File: src/rtl/apb_pkg.sv
// Shared APB definitions: FSM state encoding and default bus widths.
package apb_pkg;

    localparam int unsigned APB_ADDR_W = 32;
    localparam int unsigned APB_DATA_W = 32;

    typedef enum logic [1:0] {
        IDLE   = 2'd0,
        SETUP  = 2'd1,
        ACCESS = 2'd2
    } apb_state_e;

endpackage

File: src/rtl/rr_arbiter.sv
// Combinational round-robin picker: first requester at or after ptr, wrapping.
module rr_arbiter #(
    parameter int unsigned N  = 4,
    parameter int unsigned IW = $clog2(N)
) (
    input  logic [N-1:0]  req,
    input  logic [IW-1:0] ptr,
    output logic [N-1:0]  gnt,
    output logic [IW-1:0] gnt_idx,
    output logic          gnt_valid
);

    // Scan N positions starting at ptr; the first active request wins.
    always_comb begin
        logic [IW:0] pos;
        gnt       = '0;
        gnt_idx   = '0;
        gnt_valid = 1'b0;
        pos       = '0;
        for (int unsigned i = 0; i < N; i++) begin
            pos = (IW+1)'(ptr) + (IW+1)'(i);
            if (pos >= (IW+1)'(N)) begin
                pos = pos - (IW+1)'(N);
            end
            if (!gnt_valid && req[pos[IW-1:0]]) begin
                gnt_valid           = 1'b1;
                gnt_idx             = pos[IW-1:0];
                gnt[pos[IW-1:0]]    = 1'b1;
            end
        end
    end

endmodule

File: src/rtl/apb_master_arbiter.sv
// Shares one APB master port between NUM_REQ requesters with round-robin
// arbitration, IDLE->SETUP->ACCESS sequencing and an ACCESS watchdog.
module apb_master_arbiter
    import apb_pkg::*;
#(
    parameter int unsigned NUM_REQ     = 4,
    parameter int unsigned ADDR_W      = APB_ADDR_W,
    parameter int unsigned DATA_W      = APB_DATA_W,
    parameter int unsigned TIMEOUT_CYC = 16
) (
    input  logic                      pclk,
    input  logic                      preset,
    input  logic [NUM_REQ-1:0]        req_valid,
    output logic [NUM_REQ-1:0]        req_ready,
    input  logic [NUM_REQ-1:0]        req_write,
    input  logic [NUM_REQ*ADDR_W-1:0] req_addr,
    input  logic [NUM_REQ*DATA_W-1:0] req_wdata,
    output logic [NUM_REQ-1:0]        rsp_valid,
    output logic [DATA_W-1:0]         rsp_rdata,
    output logic                      rsp_slverr,
    output logic [ADDR_W-1:0]         paddr,
    output logic                      psel,
    output logic                      penable,
    output logic                      pwrite,
    output logic [DATA_W-1:0]         pwdata,
    input  logic                      pready,
    input  logic [DATA_W-1:0]         prdata,
    input  logic                      pslverr
);

    localparam int unsigned IDX_W = $clog2(NUM_REQ);
    localparam int unsigned CNT_W = $clog2(TIMEOUT_CYC + 1);

    apb_state_e          state;
    logic [IDX_W-1:0]    rr_ptr;
    logic [IDX_W-1:0]    cur_idx;
    logic [NUM_REQ-1:0]  cur_gnt;
    logic [CNT_W-1:0]    wait_cnt;

    logic [NUM_REQ-1:0]  arb_gnt;
    logic [IDX_W-1:0]    arb_idx;
    logic                arb_valid;

    rr_arbiter #(
        .N  (NUM_REQ),
        .IW (IDX_W)
    ) u_rr_arbiter (
        .req       (req_valid),
        .ptr       (rr_ptr),
        .gnt       (arb_gnt),
        .gnt_idx   (arb_idx),
        .gnt_valid (arb_valid)
    );

    // Accept handshake is only offered while the bus is free.
    assign req_ready = (state == IDLE) ? arb_gnt : '0;

    // APB sequencer, wait counter, round-robin pointer and response registers.
    always_ff @(posedge pclk) begin
        if (preset) begin
            state      <= IDLE;
            rr_ptr     <= '0;
            cur_idx    <= '0;
            cur_gnt    <= '0;
            wait_cnt   <= '0;
            paddr      <= '0;
            pwdata     <= '0;
            pwrite     <= 1'b0;
            psel       <= 1'b0;
            penable    <= 1'b0;
            rsp_valid  <= '0;
            rsp_rdata  <= '0;
            rsp_slverr <= 1'b0;
        end else begin
            rsp_valid <= '0;
            case (state)
                IDLE: begin
                    if (arb_valid) begin
                        paddr   <= req_addr[arb_idx*ADDR_W +: ADDR_W];
                        pwdata  <= req_wdata[arb_idx*DATA_W +: DATA_W];
                        pwrite  <= req_write[arb_idx];
                        cur_idx <= arb_idx;
                        cur_gnt <= arb_gnt;
                        psel    <= 1'b1;
                        penable <= 1'b0;
                        state   <= SETUP;
                    end
                end
                SETUP: begin
                    penable  <= 1'b1;
                    wait_cnt <= '0;
                    state    <= ACCESS;
                end
                ACCESS: begin
                    if (pready || (wait_cnt == CNT_W'(TIMEOUT_CYC - 1))) begin
                        psel      <= 1'b0;
                        penable   <= 1'b0;
                        rsp_valid <= cur_gnt;
                        rr_ptr    <= (cur_idx == IDX_W'(NUM_REQ - 1)) ? '0 : cur_idx + 1'b1;
                        state     <= IDLE;
                        if (pready) begin
                            rsp_rdata  <= pwrite ? '0 : prdata;
                            rsp_slverr <= pslverr;
                        end else begin
                            rsp_rdata  <= '0;
                            rsp_slverr <= 1'b1;
                        end
                    end else begin
                        wait_cnt <= wait_cnt + 1'b1;
                    end
                end
                default: begin
                    psel    <= 1'b0;
                    penable <= 1'b0;
                    state   <= IDLE;
                end
            endcase
        end
    end

endmodule

File: config.mk
export PLATFORM = ihp-sg13g2
export DESIGN_NAME = apb_master_arbiter
export DESIGN_NICKNAME = d
export VERILOG_FILES = /design/src/rtl/apb_pkg.sv /design/src/rtl/rr_arbiter.sv /design/src/rtl/apb_master_arbiter.sv
export SDC_FILE = /design/constraint.sdc
export NUM_CORES = 1
export LEC_CHECK = 0
export BUFFER_PORTS_ARGS = -buffer_cell sg13g2_buf_4
export CAP_MARGIN = 20
export CORE_MARGIN = 25
export CORE_UTILIZATION = 43
export DETAILED_ROUTE_END_ITERATION = 10
export GPL_TIMING_DRIVEN = 0
export PLACE_DENSITY_LB_ADDON = 0.2
export SYNTH_ARGS = -nofsm -noshare
export SYNTH_HDL_FRONTEND = slang
export SYNTH_SLANG_ARGS = --single-unit
File: constraint.sdc
create_clock -name pclk -period 1 [get_ports pclk]
set_input_delay 0.05 -clock pclk [delete_from_list [all_inputs] [get_ports pclk]]
set_output_delay 0.05 -clock pclk [all_outputs]
set_load 0.01 [all_outputs]
File: ihp-sg13g2_excerpts/config.mk
# Excerpt of ihp-sg13g2/config.mk
# A value set with ?= is a default, which the design's own settings replace.
export DONT_USE_CELLS += \
sg13g2_lgcp_1 \
sg13g2_sighold \
sg13g2_slgcp_1 \
sg13g2_dfrbp_2
export MIN_ROUTING_LAYER    ?= Metal2
export MAX_ROUTING_LAYER    ?= Metal5
File: ihp-sg13g2_excerpts/tech.lef
# Excerpt of ihp-sg13g2/lef/sg13g2_tech.lef
LAYER Metal2
  TYPE ROUTING ;
  DIRECTION VERTICAL ;
  PITCH 0.48 ;
  WIDTH 0.20 ;
END Metal2
LAYER Metal3
  TYPE ROUTING ;
  DIRECTION HORIZONTAL ;
  PITCH 0.42 ;
  WIDTH 0.20 ;
END Metal3
LAYER Metal4
  TYPE ROUTING ;
  DIRECTION VERTICAL ;
  PITCH 0.48 ;
  WIDTH 0.20 ;
END Metal4
LAYER Metal5
  TYPE ROUTING ;
  DIRECTION HORIZONTAL ;
  PITCH 0.42 ;
  WIDTH 0.20 ;
END Metal5
# Excerpt of ihp-sg13g2/lef/sg13g2_stdcell.lef
SITE CoreSite
  CLASS CORE ;
  SIZE 0.48 BY 3.78 ;
END CoreSite
File: ihp-sg13g2_excerpts/setRC.tcl
# Excerpt of ihp-sg13g2/setRC.tcl
# Resistance in kohm and capacitance in pF, per um of wire. Final timing uses extracted values instead.
set_layer_rc -layer Metal2 -resistance 2.53519E-03 -capacitance 1.69121E-04
set_layer_rc -layer Metal3 -resistance 1.54329E-03 -capacitance 1.82832E-04
set_layer_rc -layer Metal4 -resistance 6.31424E-04 -capacitance 1.66454E-04
set_layer_rc -layer Metal5 -resistance 6.84051E-04 -capacitance 8.57431E-05
set_wire_rc -signal -resistance 2.07259E-03 -capacitance 1.73072E-04
set_wire_rc -clock -resistance 2.48603E-03 -capacitance 1.44812E-04
File: ihp-sg13g2_excerpts/cells.lib
/* Parts of the Liberty data used for synthesis and timing (excerpt, values as in the source).
   Cells: for some kinds of gate, the type with the most instances after synthesis of the first run.
   Some cells of the worst setup path after synthesis of the first run are included. Delay tables
   are given for some arcs of that path, cut to the rows and columns near its slews and loads. Of an
   arc's conditions, only those that set its delay on the path are kept. Other cells, attributes and
   tables are omitted. */
/* ihp-sg13g2/lib/sg13g2_stdcell_typ_1p20V_25C.lib */
library (sg13g2_stdcell_typ_1p20V_25C) {
  delay_model : table_lookup;
  capacitive_load_unit (1,pf);
  leakage_power_unit : "1pW";
  time_unit : "1ns";
  voltage_unit : "1V";
  input_threshold_pct_fall : 50;
  input_threshold_pct_rise : 50;
  nom_temperature : 25;
  nom_voltage : 1.2;
  output_threshold_pct_fall : 50;
  output_threshold_pct_rise : 50;
  slew_lower_threshold_pct_fall : 20;
  slew_lower_threshold_pct_rise : 20;
  slew_upper_threshold_pct_fall : 80;
  slew_upper_threshold_pct_rise : 80;
  operating_conditions (sg13g2_stdcell_typ_1p20V_25C) {
    process : 1;
    temperature : 25;
    voltage : 1.2;
  }
  lu_table_template (TIMING_DELAY_7x7ds1) {
    variable_1 : input_net_transition;
    variable_2 : total_output_net_capacitance;
  }
  cell (sg13g2_a21oi_1) {
    area : 9.072;
    cell_leakage_power : 114.477;
    pin (Y) {
      direction : "output";
      function : "!((A1*A2)+B1)";
      max_capacitance : 0.3;
    }
    pin (A1) {
      direction : "input";
      capacitance : 0.00301392;
    }
    pin (A2) {
      direction : "input";
      capacitance : 0.00304949;
    }
    pin (B1) {
      direction : "input";
      capacitance : 0.00287829;
    }
  }
  cell (sg13g2_a221oi_1) {
    area : 14.5152;
    pin (Y) {
      direction : "output";
      function : "!((A1*A2)+(B1*B2)+C1)";
      max_capacitance : 0.3;
      timing () {
        related_pin : "B1";
        timing_sense : negative_unate;
        timing_type : combinational;
        when : "(A1 * !A2 * B2 * !C1)";
        cell_rise (TIMING_DELAY_7x7ds1) {
          index_1 ("0.0186, 0.0966");
          index_2 ("0.001, 0.0234, 0.039");
          values ( \
            "0.0954356, 0.296232, 0.433787", \
            "0.122105, 0.32595, 0.464102" \
          );
        }
      }
    }
    pin (A1) {
      direction : "input";
      capacitance : 0.00296655;
    }
    pin (A2) {
      direction : "input";
      capacitance : 0.00300247;
    }
    pin (B1) {
      direction : "input";
      capacitance : 0.00292453;
    }
    pin (B2) {
      direction : "input";
      capacitance : 0.00302059;
    }
    pin (C1) {
      direction : "input";
      capacitance : 0.0028559;
    }
  }
  cell (sg13g2_buf_4) {
    area : 14.5152;
    pin (X) {
      direction : "output";
      function : "A";
      max_capacitance : 1.2;
      timing () {
        related_pin : "A";
        timing_sense : positive_unate;
        timing_type : combinational;
        cell_rise (TIMING_DELAY_7x7ds1) {
          index_1 ("0.0966, 0.174");
          index_2 ("0.001, 0.0936");
          values ( \
            "0.112562, 0.189354", \
            "0.142069, 0.221334" \
          );
        }
      }
    }
    pin (A) {
      direction : "input";
      capacitance : 0.00370215;
    }
  }
  cell (sg13g2_buf_8) {
    area : 23.5872;
    pin (X) {
      direction : "output";
      function : "A";
      max_capacitance : 2.4;
      timing () {
        related_pin : "A";
        timing_sense : positive_unate;
        timing_type : combinational;
        cell_rise (TIMING_DELAY_7x7ds1) {
          index_1 ("0.0186, 0.0966");
          index_2 ("0.001, 0.1872");
          values ( \
            "0.0558704, 0.128711", \
            "0.0936785, 0.167695" \
          );
        }
      }
    }
    pin (A) {
      direction : "input";
      capacitance : 0.00856578;
    }
  }
  cell (sg13g2_dfrbpq_1) {
    area : 48.9888;
    cell_leakage_power : 510.516;
    pin (Q) {
      direction : "output";
      function : "IQ";
      max_capacitance : 0.3;
      timing () {
        related_pin : "CLK";
        timing_sense : non_unate;
        timing_type : rising_edge;
        cell_rise (TIMING_DELAY_7x7ds1) {
          index_1 ("0.0186, 0.0966, 0.174");
          index_2 ("0.001, 0.0234");
          values ( \
            "0.156312, 0.221556", \
            "0.193883, 0.259702", \
            "0.219552, 0.28525" \
          );
        }
      }
    }
    pin (CLK) {
      direction : "input";
      capacitance : 0.00276968;
    }
    pin (D) {
      direction : "input";
      capacitance : 0.00141962;
    }
    pin (RESET_B) {
      direction : "input";
      capacitance : 0.00508666;
    }
    ff (IQ,IQN) {
      clear : "RESET_B'";
      clocked_on : "CLK";
      next_state : "D";
    }
  }
  cell (sg13g2_inv_1) {
    area : 5.4432;
    cell_leakage_power : 63.0032;
    pin (Y) {
      direction : "output";
      function : "!(A)";
      max_capacitance : 0.3;
    }
    pin (A) {
      direction : "input";
      capacitance : 0.00286745;
    }
  }
  cell (sg13g2_inv_4) {
    area : 10.8864;
    pin (Y) {
      direction : "output";
      function : "!(A)";
      max_capacitance : 1.2;
      timing () {
        related_pin : "A";
        timing_sense : negative_unate;
        timing_type : combinational;
        cell_fall (TIMING_DELAY_7x7ds1) {
          index_1 ("0.0186, 0.0966");
          index_2 ("0.001, 0.0936");
          values ( \
            "0.0162646, 0.0721143", \
            "0.0319803, 0.117677" \
          );
        }
      }
    }
    pin (A) {
      direction : "input";
      capacitance : 0.0112211;
    }
  }
  cell (sg13g2_nand2_1) {
    area : 7.2576;
    cell_leakage_power : 81.2456;
    pin (Y) {
      direction : "output";
      function : "!(A*B)";
      max_capacitance : 0.3;
    }
    pin (A) {
      direction : "input";
      capacitance : 0.00288593;
    }
    pin (B) {
      direction : "input";
      capacitance : 0.00297812;
    }
  }
  cell (sg13g2_nand3_1) {
    area : 9.072;
    pin (Y) {
      direction : "output";
      function : "!(A*B*C)";
      max_capacitance : 0.3;
      timing () {
        related_pin : "C";
        timing_sense : negative_unate;
        timing_type : combinational;
        cell_fall (TIMING_DELAY_7x7ds1) {
          index_1 ("0.0186, 0.0966");
          index_2 ("0.001, 0.0234, 0.039");
          values ( \
            "0.0571511, 0.192513, 0.285443", \
            "0.0828929, 0.223763, 0.317191" \
          );
        }
      }
    }
    pin (A) {
      direction : "input";
      capacitance : 0.00287977;
    }
    pin (B) {
      direction : "input";
      capacitance : 0.00300949;
    }
    pin (C) {
      direction : "input";
      capacitance : 0.00297917;
    }
  }
  cell (sg13g2_nand3b_1) {
    area : 12.7008;
    pin (Y) {
      direction : "output";
      function : "!(!A_N*B*C)";
      max_capacitance : 0.3;
      timing () {
        related_pin : "A_N";
        timing_sense : positive_unate;
        timing_type : combinational;
        cell_rise (TIMING_DELAY_7x7ds1) {
          index_1 ("0.0966, 0.174, 0.3294");
          index_2 ("0.001, 0.0234");
          values ( \
            "0.088347, 0.153572", \
            "0.109583, 0.17525", \
            "0.139806, 0.207043" \
          );
        }
      }
    }
    pin (A_N) {
      direction : "input";
      capacitance : 0.00222256;
    }
    pin (B) {
      direction : "input";
      capacitance : 0.00297309;
    }
    pin (C) {
      direction : "input";
      capacitance : 0.00298984;
    }
  }
  cell (sg13g2_o21ai_1) {
    area : 9.072;
    cell_leakage_power : 126.64;
    pin (Y) {
      direction : "output";
      function : "!((A1+A2)*B1)";
      max_capacitance : 0.3;
    }
    pin (A1) {
      direction : "input";
      capacitance : 0.00337155;
    }
    pin (A2) {
      direction : "input";
      capacitance : 0.0033406;
    }
    pin (B1) {
      direction : "input";
      capacitance : 0.00320963;
    }
  }
}
After elaboration in Yosys (flattened, before gate mapping)
Cells that the tools add are included.

Shift-type cells: 2. Add/subtract/negate cells: 9. Magnitude comparators: 13. Bitwise gates (word level): 6. Mux-type cells: 49. Reductions and logical operators: 19. Equality and inequality tests: 7.

Operators by type and width (count): 128-bit by 8-bit variable part select with 32-bit output (2); 32-bit two-way mux (2); 2-bit two-way mux (11); 4-bit two-way mux (5); 1-bit two-way mux (17); 2-bit by 3-bit less-than comparator with 1-bit output (second input constant) (5); 4-bit bitwise OR (3); 1-bit binary-select mux with 2-bit select (5); 5-bit case mux with 2 select lines (1); 3-bit greater-or-equal comparator (second input constant) (3); 1-bit demux with 2-bit select (4); 2-bit by 1-bit greater-or-equal comparator with 1-bit output (second input constant) (4); 2-bit AND reduction (4); 2-bit by 1-bit subtractor with 2-bit output (second input constant) (4); 1-bit logical AND (7); 2-bit by 2-bit adder with 3-bit output (second input constant) (2); 2-bit inequality test (second input constant) (3); 1-bit case mux with 3 select lines (2); 2-bit case mux with 3 select lines (1); 5-bit by 1-bit adder with 5-bit output (second input constant) (1); 5-bit by 4-bit equality test with 1-bit output (second input constant) (1); 5-bit two-way mux (1); 2-bit equality test (second input constant) (2); 2-bit by 1-bit adder with 3-bit output (second input constant) (1); 10 further kinds (14).

Flip-flop bits (word level): 119. Input bits: 300. Output and inout bits: 108. Logic and storage cells: 118.

Depth between registers and ports, before layout
Gate-level depths: netlist of the first run.

Depth in word-level cells: 16. Mapped depth: 10. Depth with buffers taken out: 5.

Modules after synthesis
A second synthesis of the first run with hierarchy kept.

Cell total of the unflattened synthesis: 533. Area, all modules: 11924.2 um^2.

Modules (own cells, without submodules): apb_master_arbiter (area an instance 11612.1 um^2, seq. area each 5780.7 um^2, cells each 501, instances 1); rr_arbiter (area an instance 312.1 um^2, seq. area each 0.0 um^2, cells each 32, instances 1).

Least setup slack after synthesis of the first run
Ideal clock, no wire load.

Path type: register to register. Start point: register rr_ptr[1]. End point: register pwdata[1]. Cell stages (with the launch flop): 10. Library setup time: 0.119 ns. Clock period less this slack: 1.154 ns. Slack: -0.154 ns. Data required time: 0.881 ns. Buffers on the path: 4. Arrival time: 1.035 ns. Cells stage by stage: dfrbpq_1 buf_8 inv_4 a221oi_1 buf_4 buf_16 buf_8 nand3_1 a221oi_1 nand3b_1.

Longest elaborated chain between the ends: 15. Elaborated cells between the ends (all ways): 39. Classes of those cells: add/sub (7); order compare (4); shift (1); mux (20); reduce/logical (7).

Ends and longest elaborated chain: start, declared (line apb_master_arbiter.sv:35) `logic [IDX_W-1:0] rr_ptr;`; start signal, assigned (line apb_master_arbiter.sv:99) `rr_ptr <= (cur_idx == IDX_W'(NUM_REQ - 1)) ? '0 : cur_idx + 1'b1;`; parallel branches: the longest is 15 deep, another holds 2-bit by 1-bit adder with 3-bit output; end signal, assigned (line apb_master_arbiter.sv:80) `pwdata <= req_wdata[arb_idx*DATA_W +: DATA_W];`; end, declared (line apb_master_arbiter.sv:25) `output logic [DATA_W-1:0] pwdata,`.

Parallel ways; which one is timed is not known. The select of a mux whose other input is x is not followed. A chain may end at the register's enable or synchronous reset.

Worst setup path in the final report of the first run
Start point: register rr_ptr[1]. End point: register pwdata[31].

The elaborated chain is that of the path after synthesis.

Use of the excerpt's cells after synthesis of the first run
Instances and area: o21ai_1 (count 142, area 1288.2 um^2); dfrbpq_1 (count 118, area 5780.7 um^2); inv_1 (count 113, area 615.1 um^2); a21oi_1 (count 79, area 716.7 um^2); nand2_1 (count 76, area 551.6 um^2); nand3_1 (count 72, area 653.2 um^2); a221oi_1 (count 69, area 1001.5 um^2); nand3b_1 (count 65, area 825.6 um^2); buf_8 (count 34, area 802.0 um^2); buf_4 (count 32, area 464.5 um^2); inv_4 (count 1, area 10.9 um^2); other types (24) (count 211, area 2495.3 um^2); all cells (count 1012, area 15205.2 um^2).

Worst setup path after synthesis of the first run, arc by arc
Ideal clock, no wire load.

Path type: register to register. Launch clock arrival: 0.0000 ns.

Arc by arc: dfrbpq_1 (arc CLK->Q, edges rise->rise, input transition 0.0000 ns, fanout 1, load 0.0087 pF, cell delay 0.1698 ns); buf_8 (arc A->X, edges rise->rise, input transition 0.0467 ns, fanout 10, load 0.0434 pF, cell delay 0.0862 ns); inv_4 (arc A->Y, edges rise->fall, input transition 0.0360 ns, fanout 7, load 0.0207 pF, cell delay 0.0331 ns); a221oi_1 (arc B2->Y, edges fall->rise, input transition 0.0248 ns, fanout 1, load 0.0039 pF, cell delay 0.1351 ns); buf_4 (arc A->X, edges rise->rise, input transition 0.1180 ns, fanout 6, load 0.0352 pF, cell delay 0.1493 ns); buf_16 (arc A->X, edges rise->rise, input transition 0.0550 ns, fanout 10, load 0.1292 pF, cell delay 0.0991 ns); buf_8 (arc A->X, edges rise->rise, input transition 0.0469 ns, fanout 10, load 0.0310 pF, cell delay 0.0814 ns); nand3_1 (arc C->Y, edges rise->fall, input transition 0.0301 ns, fanout 1, load 0.0029 pF, cell delay 0.0727 ns); a221oi_1 (arc B1->Y, edges fall->rise, input transition 0.0524 ns, fanout 1, load 0.0022 pF, cell delay 0.1183 ns); nand3b_1 (arc A_N->Y, edges rise->rise, input transition 0.0991 ns, fanout 1, load 0.0014 pF, cell delay 0.0902 ns).

Arrival time: 1.0352 ns. Data required time: 0.8808 ns. Slack: -0.1544 ns.

==> results.toml, run 1 <==
[status]
outcome = "complete, but fails checks"
violations = "hold timing, fanout limit, setup timing"

[sta]
setup_viol = 121
setup_ws_ns = -0.555
min_period_ns = 1.56
drv_fanout = 1
fin_setup_tns_ns = -50.10
rsz0062_at_grt = "true"
hold_slack_ns = -0.00427
min_period_over_period = 1.56
maxSlewViolCount = 0
fin_skew_ns = 0.0254
fmax_ghz = 0.643
hold_viol_final = 1
tightest_slew_ns = 0.257
max_slew_margin = 0.897

[route]
metal4_wirelength_um = 11100
drt_iter0_drc = 1726
avgRoutedWirePerCell_um = 40.0
routedLengthmetal2_um = 37200
route.metal3.wl_um = 32200
wirelength_um = 80800
ant_nets = 0
drcViolationCount = 0
num_vias = 13400
first_pass_iters = 5
viasPerCell = 6.65

[critical_path]
cp_data_arrival_time_ns = 1.80
worstPathCellList = "buf_16, nor2b_1, a22oi_1, buf_8, buf_16, buf_16, buf_16, buf_8, nand3_1, a221oi_1, nand3b_1"
path_buf_inv = 6
rr_startpoint = "rr_ptr[1]"
r2r-end = "pwdata[31]"
crit_cells = 11
ff2ff_path_depth = 11
worstSetupEndpointType = "flop"
start_kind = "flop"
slowest_stage = "a221oi_1"
crit_top_cell = "buf_16"
rrSetupSlack_ns = -0.56
crit_type = "flop to flop"
max_stage_delay_ns = 0.24
cp_data_required_time_ns = 1.24
crit_family = "buffers and inverters"
path_max_fanout = 8

[cts]
clock_path_buffers = 3
cts_tree = "done"
clkTransAtPathRegs_ns = 0.02
cts.sinks = 118
clkLatencyLatePin_ns = 0.39
cts_buffers = 49
cts-root-buf = "buf_8"
cts_htree_levels = 5

[global_route]
antenna_found_initial = 0
track_usage = 0.171
grt_pass1_vias = 12700
grt_overflow = 0
grt_pass1_wl_um = 108000
grt_max_degree = 17

[min_path]
hp-start = "req_wdata[2]"
whs_path_depth = 4
holdPathEnd = "pwdata[2]"
hp-class = "input pin to flop"

[job]
maxCapViolations = 0

[logic_synthesis]
synth_top_area_frac = 0.380
synthCells = 1012
synth_warnings = 1
synth.distinct_cells = 35
syn_avg_cell_area_um2 = 15.0
synth_area_leaders = "dfrbpq_1 (38%), o21ai_1 (8.5%), a221oi_1 (6.6%)"
synth_largest_area_cell = "dfrbpq_1"
ys_ff_latch = 118
synth_seq_area_share = 0.380
netlist_area_mm2 = 0.0152

[placement]
post-place-ws_ns = -1.47
gp_congestion = 0.605
dpl-instance-area_mm2 = 0.0227
hpwl_um = 45500
port_buffers = 402

[final_layout]
drive_gt1_frac = 0.353
n_antenna_cell = 0
utilization = 0.908
fillers = 793
area_growth_pct = 107
design_area_mm2 = 0.0315
nets = 2312

[floorplan]
coreArea_mm2 = 0.0347
pin_count = 408
die_h_um = 238
taps = 0
initial_utilization = 0.439
fp.dieArea_mm2 = 0.0567
fp.dieW_um = 238
num_rows = 49

[power]
powerDensity_mw_per_mm2 = 592
total_leakage_power_nw = 696
ir_worst_vdd_mv = 22.1
[worst reg2reg max path, stage delays in order, from the launching register on]
cell and delay [ns]:
dfrbpq_2 0.20, buf_16 0.09, nor2b_1 0.07, a22oi_1 0.13, buf_8 0.13, buf_16 0.07
buf_16 0.09, buf_16 0.09, buf_8 0.06, nand3_1 0.14, a221oi_1 0.24, nand3b_1 0.12
[per-stage QoR]
stage / total power, mW / instances
after CTS: 17.9 / 2000
after global routing: 19.1 / 2020
after floorplan: 8.39 / 1129
after global placement: 9.85 / 1531
final: 18.6 / 2020
after detailed placement: 10.0 / 1637
[repair_timing]
action	CTS	global route
hold buffers	234	1
gates resized for setup	282	86
pin swaps	115	85
setup buffers	80	36
setup endpoints to repair	118	120
hold endpoints to repair	104	1
[power breakdown]
part	internal, mW	total [mW]	switching, mW
Combinational	2.68	4.53	1.85
Sequential	6.91	7.10	0.188
Clock	4.77	7.01	2.24
[synth_stat cells]
cell,instances
a21o_1,1
a21oi_1,79
a21oi_2,3
a221oi_1,69
a22oi_1,34
and2_1,8
and3_1,65
buf_1,23
buf_16,7
buf_2,21
buf_4,32
buf_8,34
dfrbpq_1,118
inv_1,113
inv_2,2
inv_4,1
mux2_1,3
nand2_1,76
nand2_2,1
nand2b_1,7
nand3_1,72
nand3b_1,65
nand4_1,3
nor2_1,14
nor2_2,1
nor2b_1,6
nor3_1,2
nor3_2,1
nor4_1,2
nor4_2,2
o21ai_1,142
or2_1,2
or4_1,1
tiehi,1
xnor2_1,1
[worst max-delay path by stage]
stage,from,end,slack (ns)
after floorplan,rr_ptr[0],pwdata[21],-0.14
after global placement,rr_ptr[1],pwdata[9],-0.38
after detailed placement,rr_ptr[1],pwdata[13],-1.47
after CTS,rr_ptr[1],pwdata[12],-0.45
after global routing,rr_ptr[1],pwdata[31],-0.64
final,rr_ptr[1],pwdata[31],-0.56
[metal layers]
metal   vias to the layer above  GRT usage  part of all wire
Metal5                        -          0            0.0032
Metal2                     6505      0.431              0.46
Metal3                     1305      0.245              0.40
Metal4                       44     0.0299              0.14
Metal1                     5582          -                 -
[sequential cells by signal (all words and copies together), names as in the netlist]
name and flops:
rsp_valid 4, cur_idx 2, pwrite 1, pwdata 32
rsp_slverr 1, state 1, psel 1, penable 1
rsp_rdata 32, rr_ptr 2, paddr 32, wait_cnt 5
cur_gnt 4
[cells in the final DEF, fill, tap and decap left out, drive strengths merged]
cell type / count
buf: 763
a21o: 1
o21ai: 142
nand2b: 7
nor2b: 6
nand4: 3
and2: 8
and3: 65
mux2: 3
a221oi: 69
dfrbpq: 118
inv: 126
nor4: 4
dlygate4sd3: 235
or2: 2
a21oi: 82
or4: 1
a22oi: 34
tiehi: 118
nor2: 15
nor3: 3
nand3b: 65
xnor2: 1
nand3: 72
nand2: 77
[final cells by class]
type	instances	area, um^2	share of cell area
buffer	111	2360	0.0751
clock buffer	49	1500	0.0478
clock inverter	10	54.4	0.00173
inverter	116	655	0.0208
multi-input combinational	660	6970	0.222
sequential	118	5790	0.184
tie	118	856	0.0272
timing repair buffer	838	13300	0.422
[cell families (layout without fill, tap and decap cells)]
group,Yosys count,in the layout,synth area share
multiplexers,3,3,0.00358
AND/OR/NAND/NOR,328,328,0.219
buffers and inverters,233,1124,0.170
flip-flops,118,118,0.380
AO/OA/AOI/OAI,328,328,0.226
XOR/XNOR,1,1,0.000955
other,1,118,0.000477
(Power assumes the default switching activity.)
==> run 2, diff against run 1 <==
--- a/config.mk
+++ b/config.mk
@@ -5,9 +5,10 @@
 export SDC_FILE = /design/constraint.sdc
 export NUM_CORES = 1
 export LEC_CHECK = 0
+export ABC_CLOCK_PERIOD_IN_PS = 1000
 export BUFFER_PORTS_ARGS = -buffer_cell sg13g2_buf_4
 export CAP_MARGIN = 20
-export CORE_MARGIN = 25
+export CORE_MARGIN = 20
 export CORE_UTILIZATION = 43
 export DETAILED_ROUTE_END_ITERATION = 10
 export GPL_TIMING_DRIVEN = 0
==> run 2 against run 1 <==
- the run ends with fanout limit, setup timing unresolved
- utilization increased by 3.7 points
- power increased by 2.1%
- clock skew decreased by 0.012 ns
- final cell count increased by 1.3%
- global-route usage increased by 0.92 points
==> results.toml, run 2 (synthesis gave the netlist of run 1 again) <==
[job]
maxCapViolations = 0

[global_route]
grt_max_degree = 17
antenna_found_initial = 0
grt_overflow = 0
track_usage = 0.180
grt_pass1_vias = 12500
grt_pass1_wl_um = 104000

[critical_path]
start_kind = "flop"
worstSetupEndpointType = "flop"
cp_data_required_time_ns = 1.24
cp_data_arrival_time_ns = 1.91
path_max_fanout = 8
crit_type = "flop to flop"
ff2ff_path_depth = 13

[floorplan]
initial_utilization = 0.437
pin_count = 408
fp.dieArea_mm2 = 0.0520
num_rows = 49
die_h_um = 228
taps = 0
fp.dieW_um = 228
coreArea_mm2 = 0.0348

[final_layout]
n_antenna_cell = 0
area_growth_pct = 116
layout_commonest_cell = "buf_4"
layout_common_cells = "buf_4 (434), dlygate4sd3_1 (231), o21ai_1 (142), buf_8 (124), inv_1 (121)"
largestRegisters = "paddr: 32 flops, pwdata: 32 flops, rsp_rdata: 32 flops"
drive_gt1_frac = 0.368
nets = 2338
design_area_mm2 = 0.0328

[sta]
min_period_over_period = 1.67
max_slew_margin = 0.888
hold_viol_final = 0
min_period_ns = 1.67
fin_skew_ns = 0.0130
fin_setup_tns_ns = -53.02
tightest_slew_ns = 0.280
maxSlewViolCount = 0
drv_fanout = 1
setup_viol = 121
rsz0062_at_grt = "true"
setup_ws_ns = -0.667
fmax_ghz = 0.600

[power]
seq_power_share = 0.374
pwr-share-comb = 0.255
switching_power_mw = 4.47
ir_worst_vdd_mv = 12.6
p_clk_frac = 0.371
powerDensity_mw_per_mm2 = 580
swShare = 0.235
total_leakage_power_nw = 677
internal_power_mw = 14.6

[cts]
cts-root-buf = "buf_8"
clkLatencyLatePin_ns = 0.38
cts_tree = "done"
cts.sinks = 118
cts_htree_levels = 5
clkTransAtPathRegs_ns = 0.03
cts_buffers = 49
clock_path_buffers = 3

[route]
drt_iter0_drc = 1642
metal4_wirelength_um = 12400
drcViolationCount = 0
first_pass_iters = 5
route.metal3.wl_um = 33300
routedLengthmetal2_um = 38700
ant_nets = 0
viasPerCell = 6.87
avgRoutedWirePerCell_um = 41.3
wirelength_um = 84600
num_vias = 14100

[status]
outcome = "complete, but fails checks"
violations = "fanout limit, setup timing"

[min_path]
hp-class = "input pin to flop"
whs_path_depth = 4

[placement]
gp_congestion = 0.627
dpl-instance-area_mm2 = 0.0227
port_buffers = 402
hpwl_um = 43700
-- run 2: cell count changes in the layout (fill, tap and decap cells not counted), moves of 2 or more --
cell	before	now
buf_16	69	95
a21oi_1	66	45
a21oi_2	16	37
buf_8	112	124
buf_4	445	434
buf_1	93	102
buf_2	44	38
dlygate4sd3_1	235	231
inv_1	119	121
inv_2	6	4
-- run 2: power groups by stage --
stage | Clock [mW] | Combinational (mW) | Sequential [mW]
after floorplan | 0 | 1.25 | 7.14
after global placement | 0 | 2.75 | 7.10
after detailed placement | 0 | 2.92 | 7.11
after CTS | 6.79 | 4.04 | 7.07
after global routing | 7.26 | 5.02 | 7.12
final | 7.06 | 4.85 | 7.11
-- run 2: path summary, 6_finish.rpt --
kind         slack [ns]           from           end
min                0.01  req_addr[120]     paddr[24]
max reg2reg       -0.67      rr_ptr[1]     paddr[22]
min reg2reg        0.31     cur_gnt[3]  rsp_valid[3]
max               -0.67      rr_ptr[1]     paddr[22]
-- run 2: layer usage --
layer,GRT usage,share of wire,up-vias
Metal1,-,-,5648
Metal2,0.465,0.46,6832
Metal3,0.259,0.39,1551
Metal4,0.0215,0.15,31
Metal5,0,0.0024,-
-- run 2: layout make-up --
type                    instances  area [um^2]
plain buffers                 111         2630
clock buffers                  49         1500
clock inverters                10         54.4
fillers                       597         1940
inverters                     116          651
multi-input cells             660         7080
flip-flops and latches        118         5790
tie cells                     118          856
repair buffers                864        14300
-- run 2: metrics by stage --
step	hold slack (ns)	utilization	instances	worst slack, ns	total power, mW
2_1_floorplan	0.170	-	1129	-0.137	8.39
3_3_place_gp	0.222	0.631	1531	-0.424	9.85
3_5_place_dp	0.237	0.653	1637	-1.46	10.0
4_1_cts	0.000117	0.883	1999	-0.481	17.9
5_1_grt	-0.0123	0.944	2046	-0.747	19.4
6_report	0.0107	0.944	2046	-0.667	19.0
-- run 2: what timing repair did --
item                                    CTS  global route
pin swaps                               123           150
setup buffers                            79            50
gates resized for setup                 290           174
cloned                                    0             0
hold buffers                            229             2
endpoints found under the hold margin   101             2
endpoints found under the setup margin  120           123
-- run 2: critical path, stage by stage (launching register included) --
cell and delay, ns:
dfrbpq_1 0.20, buf_8 0.09, buf_16 0.07, inv_8 0.02, buf_1 0.08, buf_8 0.09
a21oi_2 0.11, nor2_2 0.09, buf_8 0.09, buf_8 0.09, buf_4 0.10, buf_8 0.09
a221oi_1 0.26, nand3b_1 0.15
==> run 3, diff against run 2 <==
--- a/config.mk
+++ b/config.mk
@@ -16,3 +16,4 @@
 export SYNTH_ARGS = -nofsm -noshare
 export SYNTH_HDL_FRONTEND = slang
 export SYNTH_SLANG_ARGS = --single-unit
+export TNS_END_PERCENT = 20
==> run 3 against run 2 <==
- the run still ends with fanout limit, setup timing unresolved
- final area shrank 8.6%
- first-iteration DRC count shrank 16%
- clock power shrank 3%
- non-clock buffer count shrank 85
==> results.toml, run 3 (synthesis gave the netlist of run 1 again) <==
[status]
outcome = "complete, but fails checks"
violations = "fanout limit, setup timing"

[cts]
cts-root-buf = "buf_8"
cts_tree = "done"
clkLatencyLatePin_ns = 0.37
clkTransAtPathRegs_ns = 0.02
clock_path_buffers = 3
cts_buffers = 49
cts.sinks = 118
cts_htree_levels = 5

[sta]
rsz0062_at_grt = "true"
fmax_ghz = 0.648
maxSlewViolCount = 0
min_period_over_period = 1.54
tightest_slew_ns = 0.268
max_slew_margin = 0.893
setup_viol = 116
hold_viol_final = 0
min_period_ns = 1.54
setup_ws_ns = -0.542
hold_slack_ns = 0.0161
drv_fanout = 1
fin_skew_ns = 0.00897

[power]
pwr-share-comb = 0.231
powerDensity_mw_per_mm2 = 606
switching_power_mw = 4.02
swShare = 0.221
total_leakage_power_nw = 740
p_clk_frac = 0.378
seq_power_share = 0.390
internal_power_mw = 14.2
ir_worst_vdd_mv = 18.7

[job]
maxCapViolations = 0

[global_route]
track_usage = 0.172
antenna_found_initial = 0
grt_max_degree = 17
grt_pass1_wl_um = 99200
grt_overflow = 0
grt_pass1_vias = 12100

[critical_path]
start_kind = "flop"
worstPathCellList = "buf_8, nand2b_1, a21oi_2, buf_8, buf_8, buf_4, buf_4, o21ai_1, a221oi_1, nand3b_1"
worstSetupEndpointType = "flop"
cp_data_arrival_time_ns = 1.79
max_stage_delay_ns = 0.25
rr_startpoint = "rr_ptr[0]"
path_max_fanout = 8
crit_type = "flop to flop"
crit_top_cell = "buf_8"
worst_setup_path_startpoint = "rr_ptr[0]"
slowest_stage = "a221oi_1"
cp_data_required_time_ns = 1.24

[route]
first_pass_iters = 5
avgRoutedWirePerCell_um = 37.0
ant_nets = 0
num_vias = 12700
drcViolationCount = 0
viasPerCell = 6.47
drt_iter0_drc = 1380
wirelength_um = 72700

[min_path]
hp-class = "input pin to flop"
hp-start = "req_wdata[102]"

[final_layout]
layout_common_cells = "buf_4 (448), dlygate4sd3_1 (229), o21ai_1 (142), inv_1 (122), tiehi (118)"
final-seq-area_mm2 = 0.00579
area_growth_pct = 97.2
largestRegisters = "paddr: 32 flops, pwdata: 32 flops, rsp_rdata: 32 flops"
layout_commonest_cell = "buf_4"
n_antenna_cell = 0
drive_gt1_frac = 0.340
multi_input_area_mm2 = 0.00689
nets = 2253
fillers = 968
final_cells = 1961

[floorplan]
taps = 0
coreArea_mm2 = 0.0348
die_h_um = 228
pin_count = 408
initial_utilization = 0.437
fp.dieW_um = 228
num_rows = 49
fp.dieArea_mm2 = 0.0520

[placement]
port_buffers = 402
dpl.cell_count = 1637
hpwl_um = 44100
gp_congestion = 0.628
[run 3: critical path: cells and delay by family (launching register included)]
kind	cells	cell delay [ns]
compound gates	3	0.48
buf+inv	5	0.50
flops	1	0.18
simple gates	2	0.26
[run 3: power by group through the flow]
stage	sequential (mW)	clock, mW	combinational, mW
finish	7.09	6.88	4.21
floorplan	7.14	0	1.25
detailed placement	7.11	0	2.93
global route	7.12	7.12	4.40
CTS	7.07	6.76	3.86
global placement	7.10	0	2.75
[run 3: final cells by class]
type | count | area share
plain buffers | 114 | 0.0706
clock buffers | 49 | 0.0502
clock inverters | 10 | 0.00182
inverters | 116 | 0.0217
multi-input cells | 660 | 0.230
flip-flops and latches | 118 | 0.193
tie cells | 118 | 0.0286
repair buffers | 776 | 0.405
[run 3: final timing paths]
kind / to / slack [ns] / depth (start not counted)
setup / recovery: paddr[19] / -0.54 / 10
hold / removal: pwdata[6] / 0.02 / 4
setup reg to reg: paddr[19] / -0.54 / 10
hold reg to reg: rsp_valid[1] / 0.28 / 1
[run 3: per-stage QoR]
stage                     cell area [um^2]  total power, mW  setup WS [ns]  TNS [ns]  utilization
final                                30000             18.2         -0.542    -42.06        0.863
after global routing                 30000             18.6         -0.622    -52.52        0.863
after CTS                            29500             17.7         -0.451    -35.82        0.849
after detailed placement             22700             10.0          -1.44   -106.54        0.653
after global placement               21900             9.84         -0.402    -29.66        0.631
after floorplan                      16100             8.39         -0.137    -11.84            -
[run 3: what timing repair did]
| action | CTS | global route |
|---|---|---|
| pin swaps | 86 | 52 |
| hold endpoints to repair | 102 | 3 |
| resized for setup | 227 | 39 |
| endpoints found under the setup margin | 120 | 119 |
| setup buffers | 29 | 10 |
| hold buffers | 226 | 3 |
[run 3: routing by layer]
layer / vias up / track usage / wire (um)
Metal5: - / 0.000738 / 416
Metal4: 47 / 0.0325 / 8520
Metal3: 1121 / 0.251 / 29700
Metal2: 6038 / 0.428 / 34000
Metal1: 5475 / - / -
